This design was run with a modified .lib file in place of the original IHP SG13G2 PDK's. Gate delays, capacitances and power were changed (see the excerpt below), so these are not the results of the original IHP SG13G2. The PDK's .lef, .gds and wire RC files are unchanged.

**src/rtl/param_dpram_clr_if.sv**
```systemverilog
// Bus bundle for param_dpram_clr: system state, write/read request fields and
// the registered read response with its status flags.
interface param_dpram_clr_if #(
    parameter int WIDTH  = 12,
    parameter int ADDR_W = 3
);
    // Handshake: a read is requested by holding re_a high across one rising
    // edge; the response appears on q_a with q_valid high for exactly the
    // following cycle. Writes take effect on the edge where we_a is high.
    // Requests made while init_busy is high or the state is not IDLE/ACTIVE
    // are dropped and answered by a one-cycle access_err pulse instead.
    logic [3:0]        state;
    logic [WIDTH-1:0]  data_a;
    logic [ADDR_W-1:0] addr_wa;
    logic [ADDR_W-1:0] addr_ra;
    logic              we_a;
    logic              re_a;
    logic [WIDTH-1:0]  q_a;
    logic              q_valid;
    logic              init_busy;
    logic              access_err;
    logic              dbg_ready;

    modport master (
        output state, data_a, addr_wa, addr_ra, we_a, re_a,
        input  q_a, q_valid, init_busy, access_err, dbg_ready
    );

    modport slave (
        input  state, data_a, addr_wa, addr_ra, we_a, re_a,
        output q_a, q_valid, init_busy, access_err, dbg_ready
    );
endinterface

```
**src/rtl/param_dpram_clr.sv**
```systemverilog
// Simple dual-port RAM (one write, one read, single clock) that zeroes itself
// after every reset, gated by the one-hot system state.
module param_dpram_clr #(
    parameter int WIDTH  = 12,
    parameter int DEPTH  = 8,
    parameter int ADDR_W = 3,
    parameter int BYPASS = 1
) (
    input  logic              clk,
    input  logic              reset,
    param_dpram_clr_if.slave  bus
);
    typedef enum logic {
        FSM_CLEAR = 1'b0,
        FSM_READY = 1'b1
    } fsm_e;

    localparam logic [ADDR_W:0]   DEPTH_W = DEPTH[ADDR_W:0];
    localparam logic [ADDR_W-1:0] LAST    = ADDR_W'(DEPTH - 1);

    logic [WIDTH-1:0]  mem [DEPTH];

    fsm_e              fsm_q;
    logic [ADDR_W-1:0] clr_ptr_q;
    logic [WIDTH-1:0]  q_q;
    logic              q_valid_q;
    logic              err_q;
    logic              busy_q;

    logic              port_en;
    logic              wr_in_range;
    logic              rd_in_range;
    logic              wr_ok;
    logic              rd_ok;
    logic              mem_we;
    logic [ADDR_W-1:0] mem_wa;
    logic [WIDTH-1:0]  mem_wd;
    logic [WIDTH-1:0]  rd_data_d;
    logic              err_d;

    always_comb begin
        port_en     = (bus.state == 4'b0100) || (bus.state == 4'b1000);
        wr_in_range = {1'b0, bus.addr_wa} < DEPTH_W;
        rd_in_range = {1'b0, bus.addr_ra} < DEPTH_W;
        wr_ok       = (fsm_q == FSM_READY) && port_en && bus.we_a && wr_in_range;
        rd_ok       = (fsm_q == FSM_READY) && port_en && bus.re_a;

        // The clear sweep owns the write port until the FSM reaches READY.
        mem_we = (fsm_q == FSM_CLEAR) || wr_ok;
        mem_wa = (fsm_q == FSM_CLEAR) ? clr_ptr_q : bus.addr_wa;
        mem_wd = (fsm_q == FSM_CLEAR) ? '0 : bus.data_a;

        if (!rd_in_range) begin
            rd_data_d = '0;
        end else if ((BYPASS != 0) && wr_ok && (bus.addr_wa == bus.addr_ra)) begin
            rd_data_d = bus.data_a;
        end else begin
            rd_data_d = mem[bus.addr_ra];
        end

        if ((fsm_q == FSM_CLEAR) || !port_en) begin
            err_d = bus.we_a || bus.re_a;
        end else begin
            err_d = (bus.we_a && !wr_in_range) || (bus.re_a && !rd_in_range);
        end
    end

    always_ff @(posedge clk) begin
        if (mem_we) begin
            mem[mem_wa] <= mem_wd;
        end
    end

    always_ff @(posedge clk or posedge reset) begin
        if (reset) begin
            fsm_q     <= FSM_CLEAR;
            clr_ptr_q <= '0;
            q_q       <= '0;
            q_valid_q <= 1'b0;
            err_q     <= 1'b0;
            busy_q    <= 1'b1;
        end else begin
            err_q <= err_d;
            case (fsm_q)
                FSM_CLEAR: begin
                    q_valid_q <= 1'b0;
                    if (clr_ptr_q == LAST) begin
                        fsm_q     <= FSM_READY;
                        busy_q    <= 1'b0;
                        clr_ptr_q <= '0;
                    end else begin
                        clr_ptr_q <= clr_ptr_q + ADDR_W'(1);
                    end
                end
                FSM_READY: begin
                    q_valid_q <= rd_ok;
                    if (rd_ok) begin
                        q_q <= rd_data_d;
                    end
                end
                default: begin
                    fsm_q <= FSM_CLEAR;
                end
            endcase
        end
    end

    assign bus.q_a        = q_q;
    assign bus.q_valid    = q_valid_q;
    assign bus.init_busy  = busy_q;
    assign bus.access_err = err_q;
    assign bus.dbg_ready  = (fsm_q == FSM_READY);
endmodule
```
**src/flat_wrapper.sv**
```systemverilog
// flat-port wrapper written by rule: the top's interface ports become plain ports
module param_dpram_clr_flat 
#(
    parameter int WIDTH  = 12,
    parameter int DEPTH  = 8,
    parameter int ADDR_W = 3,
    parameter int BYPASS = 1
)
  (clk, reset, bus_state, bus_data_a, bus_addr_wa, bus_addr_ra, bus_we_a, bus_re_a, bus_q_a, bus_q_valid, bus_init_busy, bus_access_err, bus_dbg_ready);
  param_dpram_clr_if #(.WIDTH(WIDTH), .ADDR_W(ADDR_W)) bus_i ();
  input  logic clk;
  input  logic reset;
  input wire logic [$bits(bus_i.state)-1:0] bus_state;
  input wire logic [$bits(bus_i.data_a)-1:0] bus_data_a;
  input wire logic [$bits(bus_i.addr_wa)-1:0] bus_addr_wa;
  input wire logic [$bits(bus_i.addr_ra)-1:0] bus_addr_ra;
  input wire logic [$bits(bus_i.we_a)-1:0] bus_we_a;
  input wire logic [$bits(bus_i.re_a)-1:0] bus_re_a;
  output wire logic [$bits(bus_i.q_a)-1:0] bus_q_a;
  output wire logic [$bits(bus_i.q_valid)-1:0] bus_q_valid;
  output wire logic [$bits(bus_i.init_busy)-1:0] bus_init_busy;
  output wire logic [$bits(bus_i.access_err)-1:0] bus_access_err;
  output wire logic [$bits(bus_i.dbg_ready)-1:0] bus_dbg_ready;
  assign bus_i.state = bus_state;
  assign bus_i.data_a = bus_data_a;
  assign bus_i.addr_wa = bus_addr_wa;
  assign bus_i.addr_ra = bus_addr_ra;
  assign bus_i.we_a = bus_we_a;
  assign bus_i.re_a = bus_re_a;
  assign bus_q_a = bus_i.q_a;
  assign bus_q_valid = bus_i.q_valid;
  assign bus_init_busy = bus_i.init_busy;
  assign bus_access_err = bus_i.access_err;
  assign bus_dbg_ready = bus_i.dbg_ready;
  param_dpram_clr #(.WIDTH(WIDTH), .DEPTH(DEPTH), .ADDR_W(ADDR_W), .BYPASS(BYPASS)) u_core (.clk(clk), .reset(reset), .bus(bus_i));
endmodule
```
**config.mk**
```make
export PLATFORM = ihp-sg13g2
export DESIGN_NAME = param_dpram_clr_flat
export DESIGN_NICKNAME = d
export VERILOG_FILES = /design/src/rtl/param_dpram_clr_if.sv /design/src/rtl/param_dpram_clr.sv /design/src/flat_wrapper.sv
export SDC_FILE = /design/constraint.sdc
export NUM_CORES = 1
export LEC_CHECK = 0
export ABC_AREA = 1
export CORE_MARGIN = 20
export CORE_UTILIZATION = 45
export CTS_CLUSTER_SIZE = 4
export DETAILED_ROUTE_END_ITERATION = 7
export DONT_BUFFER_PORTS = 1
export GPL_TIMING_DRIVEN = 0
export HOLD_SLACK_MARGIN = 0.15
export LIB_FILES = /design/modified/sg13g2_stdcell_typ_1p20V_25C.lib
export PLACE_DENSITY = 0.68
export SLEW_MARGIN = 20
export SYNTH_ARGS = -nofsm -noshare
export SYNTH_HDL_FRONTEND = slang
export SYNTH_SLANG_ARGS = --single-unit
```
**constraint.sdc**
```tcl
create_clock -name clk -period 5.2 [get_ports clk]
set_input_delay 1.04 -clock clk [delete_from_list [all_inputs] [get_ports clk]]
set_output_delay 1.04 -clock clk [all_outputs]
set_load 0.03 [all_outputs]
```
**ihp-sg13g2_excerpts/config.mk**
```make
# Some lines of ihp-sg13g2/config.mk
# The design's config.mk overrides what is set with ?=.
export DONT_USE_CELLS += \
sg13g2_lgcp_1 \
sg13g2_sighold \
sg13g2_slgcp_1 \
sg13g2_dfrbp_2
export CORE_MARGIN ?= 17.5
export PLACE_DENSITY ?= 0.65
export MIN_ROUTING_LAYER    ?= Metal2
export MAX_ROUTING_LAYER    ?= Metal5
```
**ihp-sg13g2_excerpts/tech.lef**
```lef
# Some lines of ihp-sg13g2/lef/sg13g2_tech.lef
LAYER Metal2
  TYPE ROUTING ;
  DIRECTION VERTICAL ;
  PITCH 0.48 ;
  WIDTH 0.20 ;
END Metal2
LAYER Metal3
  TYPE ROUTING ;
  DIRECTION HORIZONTAL ;
  PITCH 0.42 ;
  WIDTH 0.20 ;
END Metal3
LAYER Metal4
  TYPE ROUTING ;
  DIRECTION VERTICAL ;
  PITCH 0.48 ;
  WIDTH 0.20 ;
END Metal4
LAYER Metal5
  TYPE ROUTING ;
  DIRECTION HORIZONTAL ;
  PITCH 0.42 ;
  WIDTH 0.20 ;
END Metal5
# Some lines of ihp-sg13g2/lef/sg13g2_stdcell.lef
SITE CoreSite
  CLASS CORE ;
  SIZE 0.48 BY 3.78 ;
END CoreSite
```
**ihp-sg13g2_excerpts/setRC.tcl**
```tcl
# Some lines of ihp-sg13g2/setRC.tcl
# Resistance in kohm and capacitance in pF, per um of wire. Final timing uses extracted values instead.
set_layer_rc -layer Metal2 -resistance 2.53519E-03 -capacitance 1.69121E-04
set_layer_rc -layer Metal3 -resistance 1.54329E-03 -capacitance 1.82832E-04
set_layer_rc -layer Metal4 -resistance 6.31424E-04 -capacitance 1.66454E-04
set_layer_rc -layer Metal5 -resistance 6.84051E-04 -capacitance 8.57431E-05
set_wire_rc -signal -resistance 2.07259E-03 -capacitance 1.73072E-04
set_wire_rc -clock -resistance 2.48603E-03 -capacitance 1.44812E-04
```
**ihp-sg13g2_excerpts/modified/cells.lib**
```liberty
/* modified .lib (not the original values) */
/* Excerpt of the modified library that the flow read. It holds, for a selection of cell families,
   the type with the most total area after synthesis of the first run. It also covers part of the
   worst setup path after layout of the first run. Some of that path's arcs have their delay table,
   with only the index points near the path's slews and loads. Further tables are examples, with
   their first few index points only. Other cells, attributes and tables are omitted. */
/* /design/modified/sg13g2_stdcell_typ_1p20V_25C.lib (modified) */
library (sg13g2_stdcell_typ_1p20V_25C) {
  delay_model : table_lookup;
  capacitive_load_unit (1,pf);
  leakage_power_unit : "1pW";
  time_unit : "1ns";
  voltage_unit : "1V";
  input_threshold_pct_fall : 50;
  input_threshold_pct_rise : 50;
  nom_voltage : 1.2;
  output_threshold_pct_fall : 50;
  output_threshold_pct_rise : 50;
  slew_lower_threshold_pct_fall : 20;
  slew_lower_threshold_pct_rise : 20;
  slew_upper_threshold_pct_fall : 80;
  slew_upper_threshold_pct_rise : 80;
  power_lut_template (POWER_7x7ds1) {
    variable_1 : input_transition_time;
    variable_2 : total_output_net_capacitance;
  }
  lu_table_template (TIMING_DELAY_7x7ds1) {
    variable_1 : input_net_transition;
    variable_2 : total_output_net_capacitance;
  }
  power_lut_template (passive_POWER_7x1ds1) {
    variable_1 : input_transition_time;
  }
  cell (sg13g2_buf_1) {
    area : 7.2576;
    cell_leakage_power : 43.0236;
    pin (X) {
      direction : "output";
      function : "A";
      max_capacitance : 0.3;
      timing () {
        related_pin : "A";
        timing_sense : positive_unate;
        timing_type : combinational;
        cell_rise (TIMING_DELAY_7x7ds1) {
          index_1 ("0.0186, 0.0966, 0.174, 0.3294, 0.6408, 1.263");
          index_2 ("0.001, 0.0234, 0.039, 0.0648");
          values ( \
            "0.0775334, 0.179891, 0.24787, 0.360078", \
            "0.12944, 0.232796, 0.300885, 0.412916", \
            "0.161909, 0.266415, 0.334375, 0.446595", \
            "0.207336, 0.316218, 0.38405, 0.495763", \
            "0.268407, 0.388452, 0.455703, 0.567274", \
            "0.350627, 0.491668, 0.558797, 0.669477" \
          );
        }
      }
      internal_power () {
        related_pin : "A";
        rise_power (POWER_7x7ds1) {
          index_1 ("0.0186, 0.0966, 0.174");
          index_2 ("0.001, 0.0234");
          values ( \
            "0.00657158, 0.00704308", \
            "0.00625951, 0.00664598", \
            "0.0063032, 0.00658671" \
          );
        }
      }
    }
    pin (A) {
      direction : "input";
      capacitance : 0.00332718;
    }
  }
  cell (sg13g2_buf_8) {
    area : 23.5872;
    pin (X) {
      direction : "output";
      function : "A";
      max_capacitance : 2.4;
      timing () {
        related_pin : "A";
        timing_sense : positive_unate;
        timing_type : combinational;
        cell_rise (TIMING_DELAY_7x7ds1) {
          index_1 ("0.0186, 0.0966, 0.174, 0.3294, 0.6408");
          index_2 ("0.001, 0.1872");
          values ( \
            "0.0871578, 0.200789", \
            "0.146138, 0.261604", \
            "0.184511, 0.303039", \
            "0.239997, 0.365488", \
            "0.316499, 0.456897" \
          );
        }
      }
    }
    pin (A) {
      direction : "input";
      capacitance : 0.0125917;
    }
  }
  cell (sg13g2_dfrbpq_1) {
    area : 48.9888;
    cell_leakage_power : 342.046;
    pin (Q) {
      direction : "output";
      function : "IQ";
      max_capacitance : 0.3;
      timing () {
        related_pin : "CLK";
        timing_sense : non_unate;
        timing_type : rising_edge;
        cell_rise (TIMING_DELAY_7x7ds1) {
          index_1 ("0.0186, 0.0966");
          index_2 ("0.039, 0.0648");
          values ( \
            "0.458229, 0.582564", \
            "0.524422, 0.648138" \
          );
        }
      }
    }
    pin (CLK) {
      direction : "input";
      capacitance : 0.0034344;
      internal_power () {
        rise_power (passive_POWER_7x1ds1) {
          index_1 ("0.0186, 0.0966, 0.174");
          values ( \
            "0.00673855, 0.0065029, 0.00651901" \
          );
        }
      }
    }
    pin (D) {
      direction : "input";
      capacitance : 0.00176033;
    }
    pin (RESET_B) {
      direction : "input";
      capacitance : 0.00630746;
    }
    ff (IQ,IQN) {
      clear : "RESET_B'";
      clocked_on : "CLK";
      next_state : "D";
    }
  }
  cell (sg13g2_inv_1) {
    area : 5.4432;
    cell_leakage_power : 23.3112;
    pin (Y) {
      direction : "output";
      function : "!(A)";
      max_capacitance : 0.3;
      timing () {
        related_pin : "A";
        timing_sense : negative_unate;
        timing_type : combinational;
        cell_rise (TIMING_DELAY_7x7ds1) {
          index_1 ("0.0186, 0.0966");
          index_2 ("0.001, 0.0234");
          values ( \
            "0.0275567, 0.113762", \
            "0.0533768, 0.170688" \
          );
        }
      }
    }
    pin (A) {
      direction : "input";
      capacitance : 0.00410045;
    }
  }
  cell (sg13g2_nand2_1) {
    area : 7.2576;
    cell_leakage_power : 55.247;
    pin (Y) {
      direction : "output";
      function : "!(A*B)";
      max_capacitance : 0.3;
      timing () {
        related_pin : "A";
        timing_sense : negative_unate;
        timing_type : combinational;
        cell_fall (TIMING_DELAY_7x7ds1) {
          index_1 ("0.0966, 0.174, 0.3294");
          index_2 ("0.001, 0.0234, 0.039");
          values ( \
            "0.057695, 0.180503, 0.250893", \
            "0.0716922, 0.219306, 0.294507", \
            "0.0908341, 0.280299, 0.36852" \
          );
        }
      }
      timing () {
        related_pin : "B";
        timing_sense : negative_unate;
        timing_type : combinational;
        cell_rise (TIMING_DELAY_7x7ds1) {
          index_1 ("0.0186, 0.0966, 0.174");
          index_2 ("0.001, 0.0234, 0.039");
          values ( \
            "0.0288622, 0.0983583, 0.145554", \
            "0.0569379, 0.145486, 0.194034", \
            "0.0718723, 0.183229, 0.237024" \
          );
        }
      }
      internal_power () {
        related_pin : "B";
        rise_power (POWER_7x7ds1) {
          index_1 ("0.0186, 0.0966");
          index_2 ("0.001, 0.0234");
          values ( \
            "0.00178388, 0.0019188", \
            "0.00164437, 0.00179431" \
          );
        }
      }
    }
    pin (A) {
      direction : "input";
      capacitance : 0.00285707;
    }
    pin (B) {
      direction : "input";
      capacitance : 0.00294834;
    }
  }
  cell (sg13g2_nand4_1) {
    area : 10.8864;
    pin (Y) {
      direction : "output";
      function : "!(A*B*C*D)";
      max_capacitance : 0.3;
      timing () {
        related_pin : "B";
        timing_sense : negative_unate;
        timing_type : combinational;
        cell_fall (TIMING_DELAY_7x7ds1) {
          index_1 ("0.174, 0.3294");
          index_2 ("0.001, 0.0234");
          values ( \
            "0.125934, 0.339639", \
            "0.154963, 0.399843" \
          );
        }
      }
    }
    pin (A) {
      direction : "input";
      capacitance : 0.00284232;
    }
    pin (B) {
      direction : "input";
      capacitance : 0.00298024;
    }
    pin (C) {
      direction : "input";
      capacitance : 0.00299878;
    }
    pin (D) {
      direction : "input";
      capacitance : 0.00296935;
    }
  }
  cell (sg13g2_nor2_2) {
    area : 10.8864;
    cell_leakage_power : 104.492;
    pin (Y) {
      direction : "output";
      function : "!(A+B)";
      max_capacitance : 0.3;
      timing () {
        related_pin : "A";
        timing_sense : negative_unate;
        timing_type : combinational;
        cell_rise (TIMING_DELAY_7x7ds1) {
          index_1 ("0.0186, 0.0966");
          index_2 ("0.001, 0.0234");
          values ( \
            "0.0527888, 0.142312", \
            "0.0840557, 0.183443" \
          );
        }
      }
    }
    pin (A) {
      direction : "input";
      capacitance : 0.00667382;
    }
    pin (B) {
      direction : "input";
      capacitance : 0.00644497;
    }
  }
  cell (sg13g2_o21ai_1) {
    area : 9.072;
    cell_leakage_power : 81.0496;
    pin (Y) {
      direction : "output";
      function : "!((A1+A2)*B1)";
      max_capacitance : 0.3;
      timing () {
        related_pin : "A1";
        timing_sense : negative_unate;
        timing_type : combinational;
        cell_rise (TIMING_DELAY_7x7ds1) {
          index_1 ("0.0186, 0.0966");
          index_2 ("0.001, 0.0234");
          values ( \
            "0.114299, 0.382402", \
            "0.163046, 0.437815" \
          );
        }
      }
    }
    pin (A1) {
      direction : "input";
      capacitance : 0.00472017;
    }
    pin (A2) {
      direction : "input";
      capacitance : 0.00467684;
    }
    pin (B1) {
      direction : "input";
      capacitance : 0.00449348;
    }
  }
  cell (sg13g2_tiehi) {
    area : 7.2576;
    cell_leakage_power : 24.9684;
    pin (L_HI) {
      direction : "output";
      function : "1";
    }
  }
  cell (sg13g2_xnor2_1) {
    area : 14.5152;
    cell_leakage_power : 148.023;
    pin (Y) {
      direction : "output";
      function : "!(A^B)";
      max_capacitance : 0.3;
      timing () {
        related_pin : "A";
        timing_sense : non_unate;
        timing_type : combinational;
        cell_rise (TIMING_DELAY_7x7ds1) {
          index_1 ("0.0186, 0.0966");
          index_2 ("0.001, 0.0234");
          values ( \
            "0.0892096, 0.305721", \
            "0.134378, 0.358476" \
          );
        }
      }
    }
    pin (A) {
      direction : "input";
      capacitance : 0.00590288;
    }
    pin (B) {
      direction : "input";
      capacitance : 0.00534273;
    }
  }
}
```
Results with the modified .lib:
# Word-level counts from Yosys, hierarchy flattened
# Memory sizes are Yosys's and may differ from the RTL's. A register that Yosys moved wholly into a read port is not among the register bits.
# Cells that the tools add are included.
# op_classes
bitwise_logic	1
n_eq_ne	3
n_addsub	1
muxes	9
n_reduce_logical	10
# op_table
cell	count
12-bit 2-to-1 mux	1
3-bit 2-to-1 mux	2
1-bit 2-to-1 mux	5
4-bit by 3-bit equality test with 1-bit output (second input constant)	1
4-bit equality test (second input constant)	1
1-bit logical OR	4
2-bit AND reduction	2
3-bit by 1-bit adder with 3-bit output (second input constant)	1
3-bit equality test (second input constant)	1
1-bit logical AND	3
1-bit one-hot mux with 2 select lines	1
1-bit zero test	1
1-bit inverter	1
# word_totals
ramBits	96
out_inout_bits	16
in_bits	26
memories	1
register_bits	7
# mem_list
memory	depth	width	rd	rd_clocked_by_memory_dff	wr	line_no	text
u_core.mem	8	12	1	1	1	param_dpram_clr.sv:21	logic [WIDTH-1:0] mem [DEPTH];

# Longest topological paths before layout
# Gate-level depths: netlist of the first run.
# logic_depth
ltp_word	7
mapped_depth	13
ltp_nobuf	10

# Worst setup path before layout of the first run
# No wires, ideal clock.
# synth_path
path_type	input to register
start	input port bus_state[0]
end	memory u_core.mem[5][10]
arrival_time_ns	2.150
setup_time_ns	0.212
required_ns	4.988
path_slack_ns	2.838
cell_stages	12
cell_sequence	inv_1 nand2_1 nor2_2 nand3_1 nand2_2 inv_2 nor2_2 buf_4 buf_8 buf_8 nand4_1 nand2_1
# synth_between
elab_chain_len	7
word_cells_on_any_way	8
cone_classes	eq/ne (2); mux (2); reduce/logical (4)
# synth_rtl
element	line_no	text
start: declaration	flat_wrapper.sv:13	input wire logic [$bits(bus_i.state)-1:0] bus_state;
4-bit by 3-bit equality test with 1-bit output / 4-bit equality test (equally long branches)	param_dpram_clr.sv:42	port_en = (bus.state == 4'b0100) || (bus.state == 4'b1000);
1-bit logical OR *	param_dpram_clr.sv:42	
1-bit logical AND * (2 in series)	param_dpram_clr.sv:45	wr_ok = (fsm_q == FSM_READY) && port_en && bus.we_a && wr_in_range;
1-bit logical OR *	param_dpram_clr.sv:49	mem_we = (fsm_q == FSM_CLEAR) || wr_ok;
1-bit 2-to-1 mux *	param_dpram_clr.sv:69	if (mem_we) begin
1-bit 2-to-1 mux (implied by the code) *	param_dpram_clr.sv:70	mem[mem_wa] <= mem_wd;
end: declaration	param_dpram_clr.sv:21	
# Mark *: on every way between the ends. The rest lies on a longest branch, timed or not.

# Worst setup path in the final report of the first run
# layout_path
start	register u_core.fsm_q (netlist: u_core.bus.dbg_ready)
end	memory u_core.mem[7][8]
# layout_between
elab_chain_len	5
word_cells_on_any_way	8
cone_classes	mux (4); bitwise (1); reduce/logical (3)
# layout_rtl
element	line_no	text
start: declaration	param_dpram_clr.sv:23	fsm_e fsm_q;
start signal: assignment	param_dpram_clr.sv:76	fsm_q <= FSM_CLEAR;
start signal: assignment	param_dpram_clr.sv:88	fsm_q <= FSM_READY;
start signal: assignment	param_dpram_clr.sv:102	fsm_q <= FSM_CLEAR;
1-bit logical AND (2 in series)	param_dpram_clr.sv:45	
1-bit logical OR	param_dpram_clr.sv:49	
1-bit 2-to-1 mux	param_dpram_clr.sv:69	
1-bit 2-to-1 mux (implied by the code)	param_dpram_clr.sv:70	
# Parallel ways exist; a longest one is shown, timed or not.

# Use of the excerpt's cells after synthesis of the first run
# synth_cells_by_type
cell_type	count	area_um2
dfrbpq_1	115	5633.7
nand2_1	308	2235.3
nand4_1	108	1175.7
buf_1	29	210.5
buf_8	8	188.7
inv_1	22	119.8
nor2_2	3	32.7
xnor2_1	1	14.5
o21ai_1	1	9.1
tiehi	1	7.3
types not in the excerpt (10)	228	2146.4
total	824	11773.6

# Worst setup path after layout of the first run, arc by arc
# Loads are pin plus wire capacitance. Wire resistance can move a delay away from a plain table lookup.
# layout_path_start
path_type	register to register
launch_clock_arrival_ns	0.7413
# layout_arcs
cell_type	arc	edge_in_out	wire_delay_in_ns	input_transition_ns	fanout	load_pF	cell_delay_ns
dfrbpq_1	CLK->Q	rise->rise	0.0000	0.0404	2	0.0484	0.5217
buf_8	A->X	rise->rise	0.0003	0.3472	3	0.0114	0.2514
buf_1	A->X	rise->rise	0.0001	0.0548	8	0.0503	0.3209
nand2_1	A->Y	rise->fall	0.0009	0.3263	1	0.0059	0.1319
nand2_2	B->Y	fall->rise	0.0000	0.0998	1	0.0133	0.0787
buf_8	A->X	rise->rise	0.0001	0.0575	2	0.0172	0.1265
buf_1	A->X	rise->rise	0.0004	0.0369	8	0.0597	0.3492
buf_2	A->X	rise->rise	0.0019	0.3854	3	0.0273	0.3222
buf_1	A->X	rise->rise	0.0002	0.1161	8	0.0556	0.3803
buf_1	A->X	rise->rise	0.0003	0.3600	3	0.0230	0.3213
buf_1	A->X	rise->rise	0.0001	0.1611	8	0.0446	0.3525
nand4_1	B->Y	rise->fall	0.0008	0.2911	1	0.0057	0.1973
nand2_1	B->Y	fall->rise	0.0001	0.1400	1	0.0021	0.0702
# layout_capture
arrival_time_ns	4.1707
required_ns	5.7292
path_slack_ns	1.5586

Results with the modified .lib:
==> results of run 1 <==
[flip-flops by register name (all words and copies together), names as in the netlist]
register and count:
u_core.bus.q_a 12, u_core.bus.access_err 1, u_core.bus.init_busy 1, u_core.bus.q_valid 1
u_core.clr_ptr_q 3, u_core.bus.dbg_ready 1, u_core.mem 96
[cell usage after synthesis, drive strengths merged]
library cell,count
nand2,312
dfrbpq,115
nand2b,109
nand4,108
nand3,73
buf,68
inv,27
nor2,7
nor2b,1
o21ai,1
tiehi,1
xnor2,1
xor2,1
[area by class of cell]
class,instances,area (um^2),area share
multi-input combinational,613,5220,0.358
sequential,115,5630,0.387
timing repair buffer,67,486,0.0334
buffer,68,751,0.0516
tie,96,697,0.0478
inverter,27,163,0.0112
clock buffer,62,1620,0.111
[per-stage QoR]
step	hold WS (ns)	cell area (um^2)	cells
3_3_place_gp	0.438	12500	919
4_1_cts	0.463	14600	1048
5_1_grt	0.455	14600	1048
6_report	0.461	14600	1048
2_1_floorplan	0.425	12500	919
3_5_place_dp	0.444	12900	986
[logic make-up (layout without fill, tap and decap cells)]
kind of cell,after synthesis,after routing,synth area share
other,1,96,0.000616
buffers and inverters,95,224,0.0777
and+or+nand+nor,610,610,0.440
xor gates and xnor gates,2,2,0.00247
AOI/OAI and AO/OA,1,1,0.000771
DFF,115,115,0.479
[path summary, 6_finish.rpt]
| check | startpoint | endpoint | slack [ns] | cells past startpoint |
|---|---|---|---|---|
| hold reg to reg | u_core.mem[6][9] | u_core.mem[6][9] | 0.46 | 2 |
| max in group asynchronous | reset | u_core.bus.q_a[10] | 3.76 | 3 |
| setup reg to reg | u_core.bus.dbg_ready | u_core.mem[7][8] | 1.56 | 12 |
| hold / removal | u_core.mem[6][9] | u_core.mem[6][9] | 0.46 | 2 |
| min in group asynchronous | reset | u_core.clr_ptr_q[0] | 0.88 | 2 |
| setup / recovery | u_core.bus.dbg_ready | u_core.mem[7][8] | 1.56 | 12 |
[critical path: stages (launching register included)]
cell	delay, ns
dfrbpq_1	0.52
buf_8	0.25
buf_1	0.32
nand2_1	0.13
nand2_2	0.08
buf_8	0.13
buf_1	0.35
buf_2	0.32
buf_1	0.38
buf_1	0.32
buf_1	0.35
nand4_1	0.20
nand2_1	0.07
[metal layers]
layer	up-vias	GRT usage	wire length [um]
Metal1	3146	-	-
Metal2	2720	0.217	13600
Metal3	201	0.152	12800
Metal4	7	0.00603	1530
Metal5	-	0.00127	120
[where the power goes]
group,internal [W],switching (W),total (W)
clock,0.00113,0.000463,0.00159
sequential,0.000804,0.0000468,0.000851
combinational,0.0000820,0.000132,0.000214
total,0.00201,0.000642,0.00266
==> results.toml, run 1 <==
[setup_path]
worstSetupEndpointType = "register"
critPathKind = "reg -> reg"
arrival_ns = 4.17
worstPathRequired_ns = 5.73
start_kind = "register"
path_max_fanout = 8

[finish]
drive_above_1_share = 0.109
final_core_util = 0.569
diodes = 0
nFillCells = 1440
area_growth_pct = 23.8
final_common_cell = "nand2_1"
fin_nets = 1063
layout_common_cells = "nand2_1 (308), dfrbpq_1 (115), nand2b_1 (109), nand4_1 (108)"

[clocking]
cts_tree = "done"
insertion_delay_ns = 0.75
hold_buffers = 0
htreeDepth = 5
cts.repair.resized = 0
numCtsBuffers = 49
cts.path.max_buffers = 3
cts-root-buf = "buf_8"
postCtsSetupRepairBufs = 0
clk_pin_slew_worst_paths_ns = 0.04
cts_sinks = 115

[timing]
layout_setup_ws_ns = 1.56
setup_viol = 0
timing.final.max_slew_violations = 0
period_share = 0.700
period_needed_ns = 3.64
report.final.hold_viol_count = 0
drv_fanout = 1
timing.fmax_ghz = 0.275
worstMarginPinSlew_ns = 0.471
setup_tns_ns = 0
slew_headroom = 0.812
skew_ns = 0.00892
rsz0062_at_grt = "no"

[placed_design]
gp_congestion = 0.550
port_buffers = 0
place_ws_ns = 1.64
hpwl_mm = 21.3

[synth]
seq_area_frac_synth = 0.479
postSynthCellCount = 824
ys_warn_count = 1
synth_top_area_cell = "dfrbpq_1"
post_synth.cell_area_avg_um2 = 14.3
syn-cell-area_um2 = 11800
synth_top_area_share = 0.479
ys_top_cells_by_area = "dfrbpq_1 (48%), nand2_1 (19%), nand4_1 (10%)"
synth_cell_type_count = 20
synth-seq-cells = 115

[status]
failed_checks = "fanout limit"
status = "complete, but fails checks"

[floorplanning]
ios = 42
initial_utilization = 0.460
coreArea_um2 = 25600
num_rows = 42
taps = 0
die_y_um = 202
dieWidth_um = 202
die_area_um2 = 40700

[detailed_routing]
routed_via_density = 5.80
drc = 0
dr.pass1.iters = 5
drt_wl_total_mm = 28.0
first_iter_violations = 448
ant_nets = 0
wire_per_inst_um = 26.8
via_count = 6074

[flow_run]
cap_violations = 0

[power_and_ir_drop]
power.density_nw_per_um2 = 182
p_leak_nw = 360
p_total_w = 0.00266
vdd_drop_max_mv = 8.19

[global_route]
grt_max_degree = 17
grt_usage = 0.0922
grt_pass1_wl_mm = 42.2
grt_pass1_vias = 6116
grt_antenna_before_repair = 0
grt-ovfl-total = 0

[min_path]
hp-class = "reg -> reg"
No activity file was read; power rests on OpenSTA's default activity.
==> run 2: changes to the inputs <==
--- a/config.mk
+++ b/config.mk
@@ -14,7 +14,7 @@
 export GPL_TIMING_DRIVEN = 0
 export HOLD_SLACK_MARGIN = 0.15
 export LIB_FILES = /design/modified/sg13g2_stdcell_typ_1p20V_25C.lib
-export PLACE_DENSITY = 0.68
+export PLACE_DENSITY = 0.7
 export SLEW_MARGIN = 20
 export SYNTH_ARGS = -nofsm -noshare
 export SYNTH_HDL_FRONTEND = slang
==> constraint.sdc (replaced) <==
create_clock -name clk -period 2.95 [get_ports clk]
set_input_delay 0.59 -clock clk [delete_from_list [all_inputs] [get_ports clk]]
set_output_delay 0.59 -clock clk [all_outputs]
set_load 0.03 [all_outputs]
Results with the modified .lib:
==> results.toml, run 2 (synthesis results as in run 1) <==
[clocking]
insertion_delay_ns = 0.74
postCtsSetupRepairBufs = 0
cts-root-buf = "buf_8"
cts.path.max_buffers = 3
numCtsBuffers = 49
clk_pin_slew_worst_paths_ns = 0.04
htreeDepth = 5
cts_sinks = 115
cts_tree = "done"

[finish]
final_common_cell = "nand2_1"
layout_common_cells = "nand2_1 (308), dfrbpq_1 (114), nand2b_1 (109), nand4_1 (108), tiehi (96)"
regMostFlops = "u_core.mem"
final_core_util = 0.578
drive_above_1_share = 0.131
largest_reg_flops = 96
area_growth_pct = 25.7
nFillCells = 1439
multi_input_area_um2 = 5220
diodes = 0
final_cell_area_um2 = 14800
regArea_um2 = 5640
fin_nets = 1067

[detailed_routing]
via_count = 6107
drt_wl_total_mm = 27.8
dr.pass1.iters = 5
ant_nets = 0
drc = 0
wire_per_inst_um = 26.4
routed_via_density = 5.81
first_iter_violations = 355

[floorplanning]
initial_utilization = 0.460
die_area_um2 = 40700
num_rows = 42
die_y_um = 202
taps = 0
coreArea_um2 = 25600
dieWidth_um = 202
ios = 42

[setup_path]
worstPathRequired_ns = 3.48
slowest_stage = "dfrbpq_2"
crit_top_cell = "buf_2"
worstSetupEndpointType = "register"
path_cells = "buf_8, buf_4, inv_4, nand2_2, nand2_2, buf_8, buf_4, buf_2, buf_2, buf_2, buf_2, nand4_1, nand2_1"
arrival_ns = 3.33
path_max_fanout = 8
max_stage_delay_ns = 0.42
start_kind = "register"
critPathKind = "reg -> reg"

[timing]
layout_setup_ws_ns = 0.147
period_share = 0.950
rsz0062_at_grt = "no"
setup_viol = 0
worstMarginPinSlew_ns = 0.454
drv_fanout = 1
report.final.hold_viol_count = 0
timing.fmax_ghz = 0.357
skew_ns = 0.00873
timing.final.max_slew_violations = 0
period_needed_ns = 2.80
slew_headroom = 0.819

[flow_run]
cap_violations = 0

[status]
failed_checks = "fanout limit"
status = "complete, but fails checks"

[global_route]
grt_pass1_wl_mm = 42.4
grt_max_degree = 17
grt-ovfl-total = 0
grt_pass1_vias = 6310
grt_usage = 0.0912
grt_antenna_before_repair = 0

[placed_design]
place_ws_ns = -0.767
port_buffers = 0
dpl_cell_area_um2 = 12900
gp_congestion = 0.549
hpwl_mm = 20.9

[min_path]
hp-class = "in -> reg"

[power_and_ir_drop]
p_leak_nw = 354
power.density_nw_per_um2 = 317
vdd_drop_max_mv = 11.5
[run 2: per-stage QoR]
step           power (W)  hold WS (ns)  std cells  TNS [ns]
6_report         0.00468         0.198       1052         0
5_1_grt          0.00484         0.184       1052         0
4_1_cts          0.00469         0.152       1052         0
3_5_place_dp     0.00188         0.443        986    -39.55
3_3_place_gp     0.00185         0.437        919         0
2_1_floorplan    0.00176         0.425        919         0
[run 2: what timing repair did]
| item | in CTS | in global routing |
|---|---|---|
| gates resized for setup | 23 | 17 |
| endpoints found under the setup margin | 99 | 59 |
| hold buffers | 4 | 0 |
| hold endpoints to repair | 4 | 0 |
[run 2: final timing paths]
path                                       from                  end  slack, ns  depth (start not counted)
max                        u_core.bus.dbg_ready     u_core.mem[5][3]       0.15                         13
max reg2reg                u_core.bus.dbg_ready     u_core.mem[5][3]       0.15                         13
max in group asynchronous                 reset    u_core.bus.q_a[8]       1.96                          3
min in group asynchronous                 reset  u_core.clr_ptr_q[1]       0.42                          2
min                               bus_data_a[6]    u_core.bus.q_a[6]       0.20                          4
min reg2reg                    u_core.mem[4][8]     u_core.mem[4][8]       0.46                          2
[run 2: critical path, delay by kind of cell (launching register included)]
kind	cells	cell delay (ns)
buf+inv	9	1.76
simple gates	4	0.43
flops	1	0.42
[run 2: layer usage]
metal	track usage	routed length, um	vias to the layer above
Metal2	0.212	13100	2722
Metal3	0.154	13000	211
Metal4	0.00538	1610	2
Metal1	-	-	3172
Metal5	0	10	-
[run 2: area by class of cell]
type                    count  share of cell area
plain buffers              68              0.0541
clock buffers              62               0.110
inverters                  27              0.0113
multi-input cells         613               0.353
flip-flops and latches    115               0.381
tie cells                  96              0.0471
repair buffers             71              0.0443
[run 2: report_power, final]
| part | switching, W | internal [W] | total (W) |
|---|---|---|---|
| sequential | 0.0000827 | 0.00142 | 0.00150 |
| clock | 0.000809 | 0.00199 | 0.00279 |
| combinational | 0.000233 | 0.000156 | 0.000389 |
| total | 0.00112 | 0.00356 | 0.00468 |
==> run 3: changes to the inputs <==
--- a/config.mk
+++ b/config.mk
@@ -8,6 +8,7 @@
 export ABC_AREA = 1
 export CORE_MARGIN = 20
 export CORE_UTILIZATION = 45
+export CTS_BUF_LIST = sg13g2_buf_8
 export CTS_CLUSTER_SIZE = 4
 export DETAILED_ROUTE_END_ITERATION = 7
 export DONT_BUFFER_PORTS = 1
Results with the modified .lib:
==> results.toml, run 3 (synthesis results as in run 1) <==
[timing]
rsz0062_at_grt = "no"
fin_hold_ws_ns = 0.210
slew_headroom = 0.827
timing.fmax_ghz = 0.360
period_needed_ns = 2.78
period_share = 0.943
timing.final.max_slew_violations = 0
setup_tns_ns = 0
worstMarginPinSlew_ns = 0.433
report.final.hold_viol_count = 0
drv_fanout = 1
setup_viol = 0
skew_ns = 0.0104

[global_route]
grt_pass1_vias = 6270
grt_pass1_wl_mm = 42.1
grt-ovfl-total = 0
grt_antenna_before_repair = 0
grt_usage = 0.0909
grt_max_degree = 17

[detailed_routing]
wl_metal4_mm = 1.29
drt_wl_total_mm = 27.7
dr_wl_metal3_mm = 13.0
first_iter_violations = 357
ant_nets = 0
dr.pass1.iters = 4
routed_via_density = 5.83
via_count = 6115
drc = 0
wl_metal2_mm = 13.3
wire_per_inst_um = 26.4

[finish]
regMostFlops = "u_core.mem"
final_cell_area_um2 = 14300
largest_reg_flops = 96
drive_above_1_share = 0.118
layout_common_cells = "nand2_1 (308), dfrbpq_1 (114), nand2b_1 (109), nand4_1 (108), tiehi (96)"
final_common_cell = "nand2_1"
diodes = 0
fin_nets = 1063
area_growth_pct = 21.8

[placed_design]
dpl_cell_area_um2 = 12900
port_buffers = 0
gp_congestion = 0.549
hpwl_mm = 20.9

[power_and_ir_drop]
pwr-share-comb = 0.096
vdd_drop_max_mv = 9.04
swShare = 0.257
power.density_nw_per_um2 = 279
p_leak_nw = 361
p_int_w = 0.00298
p_clk_frac = 0.529
p_total_w = 0.00400
p_seq_frac = 0.375
power.switching_w = 0.00103

[setup_path]
start_kind = "register"
arrival_ns = 3.15
critPathKind = "reg -> reg"
ff2ff_path_depth = 12
worstSetupEndpointType = "register"
path_max_fanout = 8
worstPathRequired_ns = 3.32

[floorplanning]
num_rows = 42
taps = 0
initial_utilization = 0.460
ios = 42
coreArea_um2 = 25600
dieWidth_um = 202
die_y_um = 202
die_area_um2 = 40700

[clocking]
cts.path.max_buffers = 3
cts-root-buf = "buf_8"
insertion_delay_ns = 0.59
hold_buffers = 0
cts_tree = "done"
clk_pin_slew_worst_paths_ns = 0.04
htreeDepth = 5
postCtsSetupRepairBufs = 0
numCtsBuffers = 49
cts_sinks = 115

[status]
failed_checks = "fanout limit"
status = "complete, but fails checks"

[flow_run]
cap_violations = 0

[min_path]
worstHoldPathCells = 2
hp-class = "in -> reg"
==> run 3: cell count changes in the layout (fill, tap and decap cells not counted) <==
cell	before	now
buf_2	42	27
buf_1	73	74
buf_4	20	21
dlygate4sd3_1	4	0
inv_1	22	35
buf_8	46	62
buf_16	16	0
==> run 3: worst paths after layout <==
path	start	end	slack, ns
max reg2reg	u_core.bus.dbg_ready	u_core.mem[4][6]	0.17
min	bus_re_a	u_core.bus.access_err	0.21
min reg2reg	u_core.mem[4][8]	u_core.mem[4][8]	0.46
max in group asynchronous	reset	u_core.bus.q_a[8]	1.80
min in group asynchronous	reset	u_core.clr_ptr_q[0]	0.58
max	u_core.bus.dbg_ready	u_core.mem[4][6]	0.17
==> run 3: routing by layer <==
metal / share of wire / vias up / GRT usage
Metal5: 0.0026 / - / 0.000337
Metal4: 0.046 / 7 / 0.00312
Metal3: 0.47 / 197 / 0.153
Metal2: 0.48 / 2759 / 0.213
Metal1: - / 3152 / -
==> run 3: worst max-delay path: stages (launching register included) <==
cell,delay [ns]
dfrbpq_2,0.43
buf_8,0.20
buf_4,0.20
nand2_1,0.09
nand2_1,0.07
buf_4,0.16
buf_2,0.25
buf_2,0.23
buf_4,0.22
buf_1,0.19
buf_1,0.28
nand4_1,0.18
nand2_1,0.08
==> run 3: repair_timing <==
item	4_1_cts	5_1_grt
resized for setup	26	14
hold endpoints to repair	0	0
setup endpoints to repair	99	60
==> run 3: final cells by class <==
type	count	area (um^2)
fillers	1472	11300
flip-flops and latches	115	5640
multi-input cells	613	5220
clock buffers	49	1160
plain buffers	68	800
tie cells	96	697
repair buffers	67	593
inverters	27	167
clock inverters	13	70.8
==> run 3: power groups by stage <==
stage / sequential (W) / clock [W] / combinational (W)
2_1_floorplan: 0.00150 / 0 / 0.000263
3_3_place_gp: 0.00151 / 0 / 0.000340
3_5_place_dp: 0.00152 / 0 / 0.000366
4_1_cts: 0.00150 / 0.00213 / 0.000374
5_1_grt: 0.00151 / 0.00222 / 0.000425
6_report: 0.00150 / 0.00212 / 0.000384
==> run 3: stage by stage <==
stage                     setup slack, ns  instances   util
after floorplan                     0.905        919      -
after global placement              0.512        919  0.487
after detailed placement           -0.767        986  0.506
after CTS                          0.0140       1048  0.557
after global routing               0.0173       1048  0.560
final                               0.169       1048  0.560
